==> src/rtl/latch_write_ctrl_pkg.sv <==
// Shared types and timing defaults for the latch write controller.
package latch_pkg;

  // Phases of one latch write: present D, open the latch, keep D after closing.
  typedef enum logic [1:0] {
    IDLE  = 2'd0,
    SETUP = 2'd1,
    PULSE = 2'd2,
    HOLD  = 2'd3
  } state_e;

  localparam int DEF_WIDTH     = 8;
  localparam int DEF_SETUP_CYC = 1;
  localparam int DEF_PULSE_CYC = 2;
  localparam int DEF_HOLD_CYC  = 1;

  // Width of a down-counter able to hold the largest phase length minus one.
  // Never returns less than 1 so a bad parameter set still elaborates far
  // enough to report its own error.
  function automatic int cnt_width(input int setup_cyc, input int pulse_cyc,
                                   input int hold_cyc);
    int max_cyc;
    max_cyc = (setup_cyc > pulse_cyc) ? setup_cyc : pulse_cyc;
    max_cyc = (hold_cyc > max_cyc) ? hold_cyc : max_cyc;
    return (max_cyc < 1) ? 1 : $clog2(max_cyc + 1);
  endfunction

endpackage

==> src/rtl/latch_write_ctrl_if.sv <==
// Producer handshake plus latch-side outputs of the latch write controller.
interface latch_write_ctrl_if
  import latch_pkg::*;
#(
  parameter int WIDTH = DEF_WIDTH
) ();

  logic             in_valid;
  logic             in_ready;
  logic [WIDTH-1:0] in_data;
  logic [WIDTH-1:0] lat_d;
  logic             lat_en;
  logic             busy;
  logic             done;

  // Producer / observer side.
  modport master (
    output in_valid,
    output in_data,
    input  in_ready,
    input  lat_d,
    input  lat_en,
    input  busy,
    input  done
  );

  // Controller side.
  modport slave (
    input  in_valid,
    input  in_data,
    output in_ready,
    output lat_d,
    output lat_en,
    output busy,
    output done
  );

endinterface

==> src/rtl/latch_write_ctrl.sv <==
// Write-side driver for level-sensitive D latches: accepts a word, holds it on
// lat_d, then opens lat_en with fixed setup / pulse / hold margins in cycles.
module latch_write_ctrl
  import latch_pkg::*;
#(
  parameter int WIDTH     = DEF_WIDTH,
  parameter int SETUP_CYC = DEF_SETUP_CYC,
  parameter int PULSE_CYC = DEF_PULSE_CYC,
  parameter int HOLD_CYC  = DEF_HOLD_CYC
) (
  input logic               clk,
  input logic               rst_n,
  latch_write_ctrl_if.slave bus
);

  localparam int CNT_W = cnt_width(SETUP_CYC, PULSE_CYC, HOLD_CYC);

  localparam logic [CNT_W-1:0] CNT_ZERO   = {CNT_W{1'b0}};
  localparam logic [CNT_W-1:0] CNT_ONE    = CNT_W'(1);
  localparam logic [CNT_W-1:0] SETUP_LOAD = CNT_W'(SETUP_CYC - 1);
  localparam logic [CNT_W-1:0] PULSE_LOAD = CNT_W'(PULSE_CYC - 1);
  localparam logic [CNT_W-1:0] HOLD_LOAD  = CNT_W'(HOLD_CYC - 1);

  // Every phase must last at least one cycle, otherwise the latch margins vanish.
  if (SETUP_CYC < 1 || PULSE_CYC < 1 || HOLD_CYC < 1) begin : g_bad_timing
    $error("latch_write_ctrl: SETUP_CYC, PULSE_CYC and HOLD_CYC must all be >= 1");
  end

  state_e           r_state;
  state_e           w_state_nxt;
  logic [CNT_W-1:0] r_cnt;
  logic [CNT_W-1:0] w_cnt_nxt;
  logic [WIDTH-1:0] r_lat_d;
  logic [WIDTH-1:0] w_lat_d_nxt;
  logic             r_lat_en;
  logic             w_lat_en_nxt;
  logic             r_busy;
  logic             w_busy_nxt;
  logic             r_done;
  logic             w_done_nxt;

  // State and all latch-facing outputs are registered; reset closes the latch at once.
  always_ff @(posedge clk or negedge rst_n) begin
    if (!rst_n) begin
      r_state  <= IDLE;
      r_cnt    <= CNT_ZERO;
      r_lat_d  <= {WIDTH{1'b0}};
      r_lat_en <= 1'b0;
      r_busy   <= 1'b0;
      r_done   <= 1'b0;
    end else begin
      r_state  <= w_state_nxt;
      r_cnt    <= w_cnt_nxt;
      r_lat_d  <= w_lat_d_nxt;
      r_lat_en <= w_lat_en_nxt;
      r_busy   <= w_busy_nxt;
      r_done   <= w_done_nxt;
    end
  end

  // Phase sequencing; lat_d is only loaded on acceptance so it is stable
  // for the whole transparent window and the hold phase.
  always_comb begin
    w_state_nxt  = r_state;
    w_cnt_nxt    = r_cnt;
    w_lat_d_nxt  = r_lat_d;
    w_lat_en_nxt = r_lat_en;
    w_busy_nxt   = r_busy;
    w_done_nxt   = 1'b0;
    case (r_state)
      IDLE: begin
        if (bus.in_valid) begin
          w_lat_d_nxt = bus.in_data;
          w_busy_nxt  = 1'b1;
          w_cnt_nxt   = SETUP_LOAD;
          w_state_nxt = SETUP;
        end else begin
          w_state_nxt = IDLE;
        end
      end
      SETUP: begin
        if (r_cnt == CNT_ZERO) begin
          w_lat_en_nxt = 1'b1;
          w_cnt_nxt    = PULSE_LOAD;
          w_state_nxt  = PULSE;
        end else begin
          w_cnt_nxt = r_cnt - CNT_ONE;
        end
      end
      PULSE: begin
        if (r_cnt == CNT_ZERO) begin
          w_lat_en_nxt = 1'b0;
          w_cnt_nxt    = HOLD_LOAD;
          w_state_nxt  = HOLD;
        end else begin
          w_cnt_nxt = r_cnt - CNT_ONE;
        end
      end
      HOLD: begin
        if (r_cnt == CNT_ZERO) begin
          w_busy_nxt  = 1'b0;
          w_done_nxt  = 1'b1;
          w_state_nxt = IDLE;
        end else begin
          w_cnt_nxt = r_cnt - CNT_ONE;
        end
      end
      default: begin
        w_lat_en_nxt = 1'b0;
        w_busy_nxt   = 1'b0;
        w_cnt_nxt    = CNT_ZERO;
        w_state_nxt  = IDLE;
      end
    endcase
  end

  assign bus.in_ready = (r_state == IDLE);
  assign bus.lat_d    = r_lat_d;
  assign bus.lat_en   = r_lat_en;
  assign bus.busy     = r_busy;
  assign bus.done     = r_done;

endmodule

==> src/flat_wrapper.sv <==
// flat-port wrapper written by rule: the top's interface ports become plain ports
module latch_write_ctrl_flat import latch_pkg::*;
#(
  parameter int WIDTH     = DEF_WIDTH,
  parameter int SETUP_CYC = DEF_SETUP_CYC,
  parameter int PULSE_CYC = DEF_PULSE_CYC,
  parameter int HOLD_CYC  = DEF_HOLD_CYC
)
  (clk, rst_n, bus_in_valid, bus_in_data, bus_in_ready, bus_lat_d, bus_lat_en, bus_busy, bus_done);
  latch_write_ctrl_if #(.WIDTH(WIDTH)) bus_i ();
  input logic clk;
  input logic rst_n;
  input wire logic [$bits(bus_i.in_valid)-1:0] bus_in_valid;
  input wire logic [$bits(bus_i.in_data)-1:0] bus_in_data;
  output wire logic [$bits(bus_i.in_ready)-1:0] bus_in_ready;
  output wire logic [$bits(bus_i.lat_d)-1:0] bus_lat_d;
  output wire logic [$bits(bus_i.lat_en)-1:0] bus_lat_en;
  output wire logic [$bits(bus_i.busy)-1:0] bus_busy;
  output wire logic [$bits(bus_i.done)-1:0] bus_done;
  assign bus_i.in_valid = bus_in_valid;
  assign bus_i.in_data = bus_in_data;
  assign bus_in_ready = bus_i.in_ready;
  assign bus_lat_d = bus_i.lat_d;
  assign bus_lat_en = bus_i.lat_en;
  assign bus_busy = bus_i.busy;
  assign bus_done = bus_i.done;
  latch_write_ctrl #(.WIDTH(WIDTH), .SETUP_CYC(SETUP_CYC), .PULSE_CYC(PULSE_CYC), .HOLD_CYC(HOLD_CYC)) u_core (.clk(clk), .rst_n(rst_n), .bus(bus_i));
endmodule
==> config.mk <==
export PLATFORM = ihp-sg13g2
export DESIGN_NAME = latch_write_ctrl_flat
export DESIGN_NICKNAME = d
export VERILOG_FILES = /design/src/rtl/latch_write_ctrl_pkg.sv /design/src/rtl/latch_write_ctrl_if.sv /design/src/rtl/latch_write_ctrl.sv /design/src/flat_wrapper.sv
export SDC_FILE = /design/constraint.sdc
export NUM_CORES = 1
export LEC_CHECK = 0
export BUFFER_PORTS_ARGS = -buffer_cell sg13g2_buf_4
export CAP_MARGIN = 20
export CORE_AREA = 24 24 87 90
export DETAILED_ROUTE_END_ITERATION = 16
export DIE_AREA = 0 0 111 114
export MAX_ROUTING_LAYER = Metal4
export PLACE_DENSITY_LB_ADDON = 0.05
export SKIP_LAST_GASP = 1
export SLEW_MARGIN = 10
export SYNTH_ARGS = -nofsm -noshare
export SYNTH_HDL_FRONTEND = slang
export SYNTH_SLANG_ARGS = --single-unit
==> constraint.sdc <==
create_clock -name clk -period 0.9 [get_ports clk]
set_clock_uncertainty 0.1 [all_clocks]
set_input_delay 0.135 -clock clk [delete_from_list [all_inputs] [get_ports clk]]
set_output_delay 0.135 -clock clk [all_outputs]
set_load 0.05 [all_outputs]
==> metrics, run 1 <==
status complete, no violations; Clock Tree Root buf_2; Metal4 Wirelength 0 um; worst-path fanout max 4; Final Cycle Share 0.9661; Layout fillers 238; Yosys warning total 1; Clk Latency, worst-skew pair 180 ps; Initial Utilization 0.2991; die width 111 um; final count of hold timing violations 0; GP Congestion 0.6491; max-fanout violation count 0; Slew Limit Fails 0; Routed Metal2 length 1.066 mm; WP data required 660 ps; Final Worst Setup Slack 30.55 ps; Placed Instance Area 0.001490 mm^2; TritonCTS clock tree done; H-tree levels 2; Total Wirelength 2.205 mm; number of I/O pins 23; max cap viols 0; diode count 0; DIE HEIGHT 114 um; Cell Rows 16; Area Overhead vs Synth 37.32%; slew at the pin closest to its max-slew limit 141.1 ps; syn_nets 60; Core Area 0.003803 mm^2; PortBufs 22; Worst setup startpoint u_core.r_state[0]; number of vias per cell 5.410; initial antenna violation count 0; Max-Slew Margin vs Limit 0.9437; number of global-route vias before repair 522; HP Start bus_in_data[2]; Post-Synthesis Cells 49; Synth Cell Area 0.001138 mm^2; Post-Route Utilization 0.4108; clock buffer count from CTS 5; post-DP HPWL 1.749 mm; 1st-iter DRT viols 12; global-route wire length before repair 3.355 mm; worst path arrival time 630 ps; most frequent cells in the layout buf_4 (23), dfrbpq_1 (13), mux2_1 (8); RR Startpoint u_core.r_state[0]; hold_buf cts 0; full die area 0.01265 mm^2; wire length on Metal3 1.138 mm; crit path kind register to output pin; post-route cell area 0.001562 mm^2; post-route ant nets 0; sequential element share of the synthesized area 0.6459; number of synthesized register bits 15; Overflow after GRT 0; CTS Sinks 15; DR pass1 iterations 4; power per cell area 1894 mW/mm^2; RSZ-0062 raised after global routing yes; pre-CTS setup slack 64.68 ps; Tmin final 869.4 ps; tap cells 0; Setup crit start kind register; most common cell after layout, fill and taps aside buf_4; Max clock buf depth 2; Final setup violation count 0; Clock transition at path regs 50 ps; number of setup buffers added after CTS 0; Tot GR Track Use 0.03688; # nets final 93; WL/cell 26.57 um; Post-route DRC 0; share of cells above drive strength 1 0.4096; post-synthesis average cell area 23.22 um^2; largest net degree at the start of global routing 9; area of the multi-input gates 368.3 um^2; Final Total Pwr 2.959 mW; post-cts resize count 0; crit end category output pin; Fmax achieved 1150 MHz; Vias 449; Lkg Pwr 151.0 nW; Yosys cell types 18; Peak VDD IR 0.007919 V; register area 738.5 um^2; HP Class input port to register; WHS 40.46 ps
-- power breakdown --
part / switching, mW / total [mW] / internal, mW
sequential: 0.113 / 1.42 / 1.31
clock: 0.156 / 0.294 / 0.138
combinational: 0.692 / 1.24 / 0.549
total: 0.961 / 2.96 / 2.00
-- layout make-up --
cell class / count / area share
clock buffer: 7 / 0.03833
clock inverter: 1 / 0.003484
inverter: 2 / 0.006969
multi-input combinational: 31 / 0.2358
sequential: 15 / 0.4727
timing repair buffer: 27 / 0.2427
-- metal layers --
| metal | global-route usage | share of wire | up-vias |
|---|---|---|---|
| Metal3 | 0.04803 | 0.52 | 0 |
| Metal1 | - | - | 247 |
| Metal4 | 0 | 0 | 0 |
| Metal5 | - | 0 | - |
| Metal2 | 0.05862 | 0.48 | 202 |
-- critical path: stages, from the launching register on --
cell	delay (ps)
dfrbpq_2	200
nor2_2	100
buf_4	160
-- through the flow --
step	cells	setup TNS, ps
2_1_floorplan	49	-603.8
3_3_place_gp	74	0
3_5_place_dp	74	0
4_1_cts	82	0
5_1_grt	83	-17.13
6_report	83	0
-- path summary, 6_finish.rpt --
path | to | slack (ps) | cells past startpoint
worst max-delay path | bus_in_ready | 30 | 2
worst min-delay path | u_core.bus.lat_d[2] | 40 | 2
worst max register to register | u_core.bus.lat_d[1] | 60 | 4
worst min register to register | u_core.r_cnt[1] | 220 | 1
max in group asynchronous | u_core.bus.lat_d[1] | 470 | 2
min in group asynchronous | u_core.bus.lat_d[5] | 70 | 1
-- Yosys cell counts --
cell type  instances  area share
a21oi_1            2       0.016
and2_1             1      0.0080
and3_1             1       0.011
buf_8              1       0.021
dfrbpq_1          15        0.65
inv_1              2      0.0096
mux2_1             8        0.13
mux2_2             1       0.018
nand2_1            3       0.019
nand2_2            1      0.0096
nand2b_1           2       0.016
nand3_1            4       0.032
nand3b_1           1       0.011
nor2_1             1      0.0064
nor2_2             1      0.0096
nor2b_1            1      0.0080
o21ai_1            3       0.024
or2_1              1      0.0080
-- state kept, by name, summed over array words and instances (netlist names) --
name,flops
u_core.bus.lat_d,8
u_core.r_cnt,2
u_core.r_state,2
u_core.bus.busy,1
u_core.bus.done,1
u_core.bus.lat_en,1
-- cell families (layout without fill, tap and decap cells) --
logic type             count (synthesis)  after routing  share of synthesized area
flip-flops                            15             15                     0.6459
multiplexers                           9              9                     0.1451
buffers and inverters                  3             37                    0.03030
AO/OA/AOI/OAI                          5              5                    0.03987
AND/OR/NAND/NOR                       17             17                     0.1388
Note: power is estimated with default switching activity, not from simulation.
==> inputs of run 2 (changes only) <==
--- a/config.mk
+++ b/config.mk
@@ -11,7 +11,7 @@
 export DETAILED_ROUTE_END_ITERATION = 16
 export DIE_AREA = 0 0 111 114
 export MAX_ROUTING_LAYER = Metal4
-export PLACE_DENSITY_LB_ADDON = 0.05
+export PLACE_DENSITY = 0.56
 export SKIP_LAST_GASP = 1
 export SLEW_MARGIN = 10
 export SYNTH_ARGS = -nofsm -noshare
==> metrics, run 2 (synthesized netlist as in run 1, its figures left out) <==
status complete, no violations; Core Area 0.003803 mm^2 (unchanged); Area Overhead vs Synth 40.51%; Overflow after GRT 0 (unchanged); global route hottest layer Metal2; Layout fillers 242 (+1.7%); WL/cell 25.57 um (-3.8%); full die area 0.01265 mm^2 (unchanged); fin cells 86 (+3.6%); number of I/O pins 23 (unchanged); number of global-route vias before repair 512 (-1.9%); # nets final 96 (+3.2%); Max clock buf depth 2 (unchanged); Tot GR Track Use 0.03573 (-0.001149); GP Congestion 0.6240 (-3.9%); H-tree levels 2 (unchanged); DIE HEIGHT 114 um (unchanged); Final setup violation count 0 (unchanged); max cap viols 0 (unchanged); Cell Count Post-Placement 74 (unchanged); Metal3 Usage GRT 0.04660 (-0.001421); Clk Latency, worst-skew pair 180 ps (about the same); WHS 43.74 ps (+3.284 ps); global-route wire length before repair 3.261 mm (-2.8%); Slew Limit Fails 0 (unchanged); RSZ-0062 raised after global routing yes; Tmin final 871.5 ps (+2.007 ps); crit path kind register to output pin; Critical-path top delay cell dfrbpq_2; worst path arrival time 640 ps (about the same); die width 111 um (unchanged); setup TNS 0 ps (unchanged); Setup crit start kind register; Metal2 Usage GRT 0.05669 (-0.001928); number of vias per cell 5.256 (-2.8%); Initial Utilization 0.2991 (unchanged); PortBufs 22 (unchanged); CP Cell Sequence nor2_2 -> buf_2 -> buf_8; Fmax achieved 1148 MHz (-0.23%); final count of hold timing violations 0 (unchanged); pre-CTS setup slack 44.53 ps (-20.15 ps); Vias 452 (+0.67%); post-DP HPWL 1.709 mm (-2.3%); most frequent cells in the layout buf_4 (22), dfrbpq_1 (13), mux2_1 (8); slew at the pin closest to its max-slew limit 156.8 ps (+15.67 ps); post-route ant nets 0 (unchanged); Routed Metal2 length 1.074 mm (+0.75%); worst-path fanout max 3 (-1); most common cell after layout, fill and taps aside buf_4; Clock Tree Root buf_2; tap cells 0 (unchanged); Metal4 Wirelength 21 um (+21 um); Post-route DRC 0 (unchanged); HP Class input port to register; crit end category output pin; share of cells above drive strength 1 0.4186 (+0.008966); Cell Rows 16 (unchanged); Worst path max stage delay 190 ps (about the same); Final Worst Setup Slack 28.55 ps (-2.007 ps); Total Wirelength 2.199 mm (-0.27%); Lkg Pwr 147.9 nW (-2.0%); WP data required 660 ps (about the same); DR pass1 iterations 3 (-1); Final Cycle Share 0.9683 (+0.002230); largest net degree at the start of global routing 9 (unchanged); Metal4 Resource Use GR 0 (unchanged); wire length on Metal3 1.103 mm (-3.1%); TritonCTS clock tree done; CTS Sinks 15 (unchanged); initial antenna violation count 0 (unchanged); power per cell area 1899 mW/mm^2 (+0.25%); clock buffer count from CTS 5 (unchanged); Final Total Pwr 3.036 mW (+2.6%); max FFs per register 8 (unchanged); Clock transition at path regs 50 ps (about the same); diode count 0 (unchanged); Max-Slew Margin vs Limit 0.9375 (-0.006248); 1st-iter DRT viols 26 (+14); max-fanout violation count 0 (unchanged); Peak VDD IR 0.006907 V (-13%)
-- run 2: changes by cell type in the layout (fill, tap and decap cells not counted) --
cell | previous run | this run
nor2b_2 | 0 | 1
nor2b_1 | 1 | 0
buf_2 | 5 | 6
buf_4 | 23 | 22
buf_1 | 5 | 7
buf_8 | 1 | 2
-- run 2: final timing paths --
kind | endpoint | startpoint | cells after the start | slack, ps
max in group asynchronous | u_core.bus.lat_d[1] | rst_n | 2 | 460
worst max register to register | u_core.bus.lat_en | u_core.r_state[1] | 4 | 80
worst max-delay path | bus_in_ready | u_core.r_state[1] | 3 | 30
worst min-delay path | u_core.bus.lat_d[7] | bus_in_data[7] | 2 | 40
worst min register to register | u_core.bus.done | u_core.r_state[0] | 1 | 200
min in group asynchronous | u_core.r_cnt[0] | rst_n | 1 | 70
-- run 2: metal layers --
| layer | part of all wire | vias up |
|---|---|---|
| Metal5 | 0 | - |
| Metal4 | 0.0095 | 0 |
| Metal3 | 0.50 | 4 |
| Metal2 | 0.49 | 197 |
| Metal1 | - | 251 |
-- run 2: through the flow --
| step | cell area, um^2 | utilization |
|---|---|---|
| global route | 1598 | 0.4203 |
| CTS | 1602 | 0.4213 |
| finish | 1598 | 0.4203 |
| floorplan | 1141 | - |
| detailed placement | 1490 | 0.3917 |
| global placement | 1490 | 0.3917 |
-- run 2: worst max-delay path, delay by kind of cell, from the launching register on --
| kind | cells | cell delay, ps |
|---|---|---|
| simple gates | 1 | 80 |
| flops | 1 | 190 |
| buf+inv | 2 | 190 |
-- run 2: report_power, final --
group / switching, mW / total (mW) / internal, mW
clock: 0.148 / 0.286 / 0.138
sequential: 0.110 / 1.42 / 1.31
combinational: 0.719 / 1.33 / 0.608
total: 0.978 / 3.04 / 2.06
-- run 2: what timing repair did --
action / 4_1_cts / 5_1_grt
pin swaps: 1 / 1
gates resized for setup: 2 / 1
setup endpoints to repair: 1 / 4
hold buffers: 0 / 0
setup buffers: 5 / 0
-- run 2: final cells by class --
cell class	instances	area, um^2	area share
inverters	2	10.89	0.006810
flip-flops and latches	15	738.5	0.4620
multi-input cells	31	372.0	0.2327
clock inverters	1	5.443	0.003405
clock buffers	7	59.88	0.03746
repair buffers	30	411.9	0.2577
==> inputs of run 3 (changes only) <==
--- a/config.mk
+++ b/config.mk
@@ -7,9 +7,9 @@
 export LEC_CHECK = 0
 export BUFFER_PORTS_ARGS = -buffer_cell sg13g2_buf_4
 export CAP_MARGIN = 20
-export CORE_AREA = 24 24 87 90
+export CORE_AREA = 35 35 98 101
 export DETAILED_ROUTE_END_ITERATION = 16
-export DIE_AREA = 0 0 111 114
+export DIE_AREA = 0 0 133 136
 export MAX_ROUTING_LAYER = Metal4
 export PLACE_DENSITY = 0.56
 export SKIP_LAST_GASP = 1
==> metrics, run 3 (synthesized netlist as in run 1, its figures left out) <==
status complete, no violations; fin cells 84 (-2.3%); Max clock buf depth 2 (unchanged); worst path arrival time 870 ps (+230 ps); Worst setup startpoint u_core.r_state[0]; wire length on Metal3 1.316 mm (+19%); WL/cell 30.54 um (+19%); max-fanout violation count 0 (unchanged); Post-route DRC 0 (unchanged); post-route ant nets 0 (unchanged); Fmax achieved 1127 MHz (-1.8%); number of vias per cell 5.607 (+6.7%); Vias 471 (+4.2%); WP data required 880 ps (+220 ps); max cap viols 0 (unchanged); most common cell after layout, fill and taps aside buf_4; number of global-route vias before repair 505 (-1.4%); Lkg Pwr 151.8 nW (+2.6%); Final Cycle Share 0.9856 (+0.01729); global-route wire length before repair 3.744 mm (+15%); Routed Metal2 length 1.246 mm (+16%); Peak VDD IR 0.006583 V (-4.7%); Switch Pwr 0.9967 mW (+1.9%); final count of hold timing violations 0 (unchanged); # nets final 94 (-2.1%); Metal2 Usage GRT 0.04513 (-0.01156); PortBufs 22 (unchanged); Internal 2.009 mW (-2.4%); HP Start bus_in_data[0]; register area 738.5 um^2 (unchanged); setup TNS 0 ps (unchanged); max FFs per register 8 (unchanged); Final Total Pwr 3.006 mW (-0.98%); sequential share of power 0.474 (+0.006); area of the multi-input gates 368.3 um^2 (-0.98%); number of I/O pins 23 (unchanged); post-route cell area 0.001564 mm^2 (-2.2%); Metal4 Resource Use GR 0 (unchanged); Clk Latency, worst-skew pair 190 ps (about the same); worst-path fanout max 5 (+2); CTS Sinks 15 (unchanged); Clock Tree Root buf_2; global route hottest layer Metal2; Layout fillers 231 (-4.5%); full die area 0.01809 mm^2 (+43%); Post-Route Utilization 0.4113 (-0.009064); Tot GR Track Use 0.02837 (-0.007353); post-DP HPWL 2.039 mm (+19%); Reg2Reg Setup Slack 10 ps (-70 ps); crit end category register; clock buffer count from CTS 5 (unchanged); H-tree levels 2 (unchanged); RR Startpoint u_core.r_state[0]; most frequent cells in the layout buf_4 (22), dfrbpq_1 (13), mux2_1 (8); Total Wirelength 2.565 mm (+17%); 1st-iter DRT viols 37 (+42%); Slew Limit Fails 0 (unchanged); initial antenna violation count 0 (unchanged); Max-Slew Margin vs Limit 0.9295 (-0.007960); power per cell area 1922 mW/mm^2 (+1.2%); share of cells above drive strength 1 0.4048 (-0.01384); DIE HEIGHT 136 um (+19%); Metal4 Wirelength 2 um (-90%); DR pass1 iterations 2 (-1); TritonCTS clock tree done; Final Worst Setup Slack 12.98 ps (-15.56 ps); Tmin final 887.0 ps (+15.56 ps); fraction of power spent switching nets 0.3316 (+0.009488); Metal3 Usage GRT 0.03733 (-0.009278); Core Area 0.003803 mm^2 (unchanged); crit path kind register to register; hold_buf cts 0 (unchanged); Cell Rows 16 (unchanged); RSZ-0062 raised after global routing yes; Initial Utilization 0.2991 (unchanged); Overflow after GRT 0 (unchanged); HP Class input port to register; largest net degree at the start of global routing 9 (unchanged); Setup crit start kind register; Final setup violation count 0 (unchanged); WHS 30.09 ps (-13.65 ps); Gate power share 0.425 (-0.012); slew at the pin closest to its max-slew limit 176.7 ps (+19.96 ps); die width 133 um (+20%); tap cells 0 (unchanged); clock power share 0.101 (+0.007); Clock transition at path regs 60 ps (about the same); pre-CTS setup slack 34.03 ps (-10.50 ps); GP Congestion 0.6157 (-1.3%); Area Overhead vs Synth 37.48%; diode count 0 (unchanged); Cell Count Post-Placement 75 (+1.4%); Placed Instance Area 0.001482 mm^2 (-0.49%)
## run 3: cell count changes in the layout (fill, tap and decap cells not counted), sizes merged
cell,change
buf,-2
## run 3: cell type report
type                    instances  area share
flip-flops and latches         15      0.4722
repair buffers                 28      0.2436
multi-input cells              31      0.2355
clock buffers                   7     0.03828
inverters                       2    0.006961
clock inverters                 1    0.003480
## run 3: timing repair
action                     CTS  global route
gates resized for setup      1             0
setup buffers                0             1
setup endpoints to repair    1             9
pin swaps                    0             1
## run 3: critical path: stages (launching register included)
cell	delay, ps
dfrbpq_2	210
nor2_2	110
buf_1	120
mux2_2	180
and2_1	70
## run 3: routing by layer
layer,share of wire,vias up
Metal3,0.51,2
Metal5,0,-
Metal2,0.49,219
Metal1,-,250
Metal4,0.00078,0
## run 3: power groups by stage
stage | logic (mW) | registers (mW) | clock network (mW)
floorplan | 0.425 | 1.81 | 0
detailed placement | 1.26 | 1.44 | 0
global placement | 1.26 | 1.44 | 0
finish | 1.28 | 1.42 | 0.304
global route | 1.37 | 1.44 | 0.338
CTS | 1.30 | 1.43 | 0.308
## run 3: path summary, 6_finish.rpt
kind                       cells after the start                  end
max                                            4      u_core.r_cnt[1]
min                                            2  u_core.bus.lat_d[0]
max reg2reg                                    4      u_core.r_cnt[1]
min reg2reg                                    1      u_core.r_cnt[1]
max in group asynchronous                      2  u_core.bus.lat_d[5]
min in group asynchronous                      1  u_core.bus.lat_d[0]
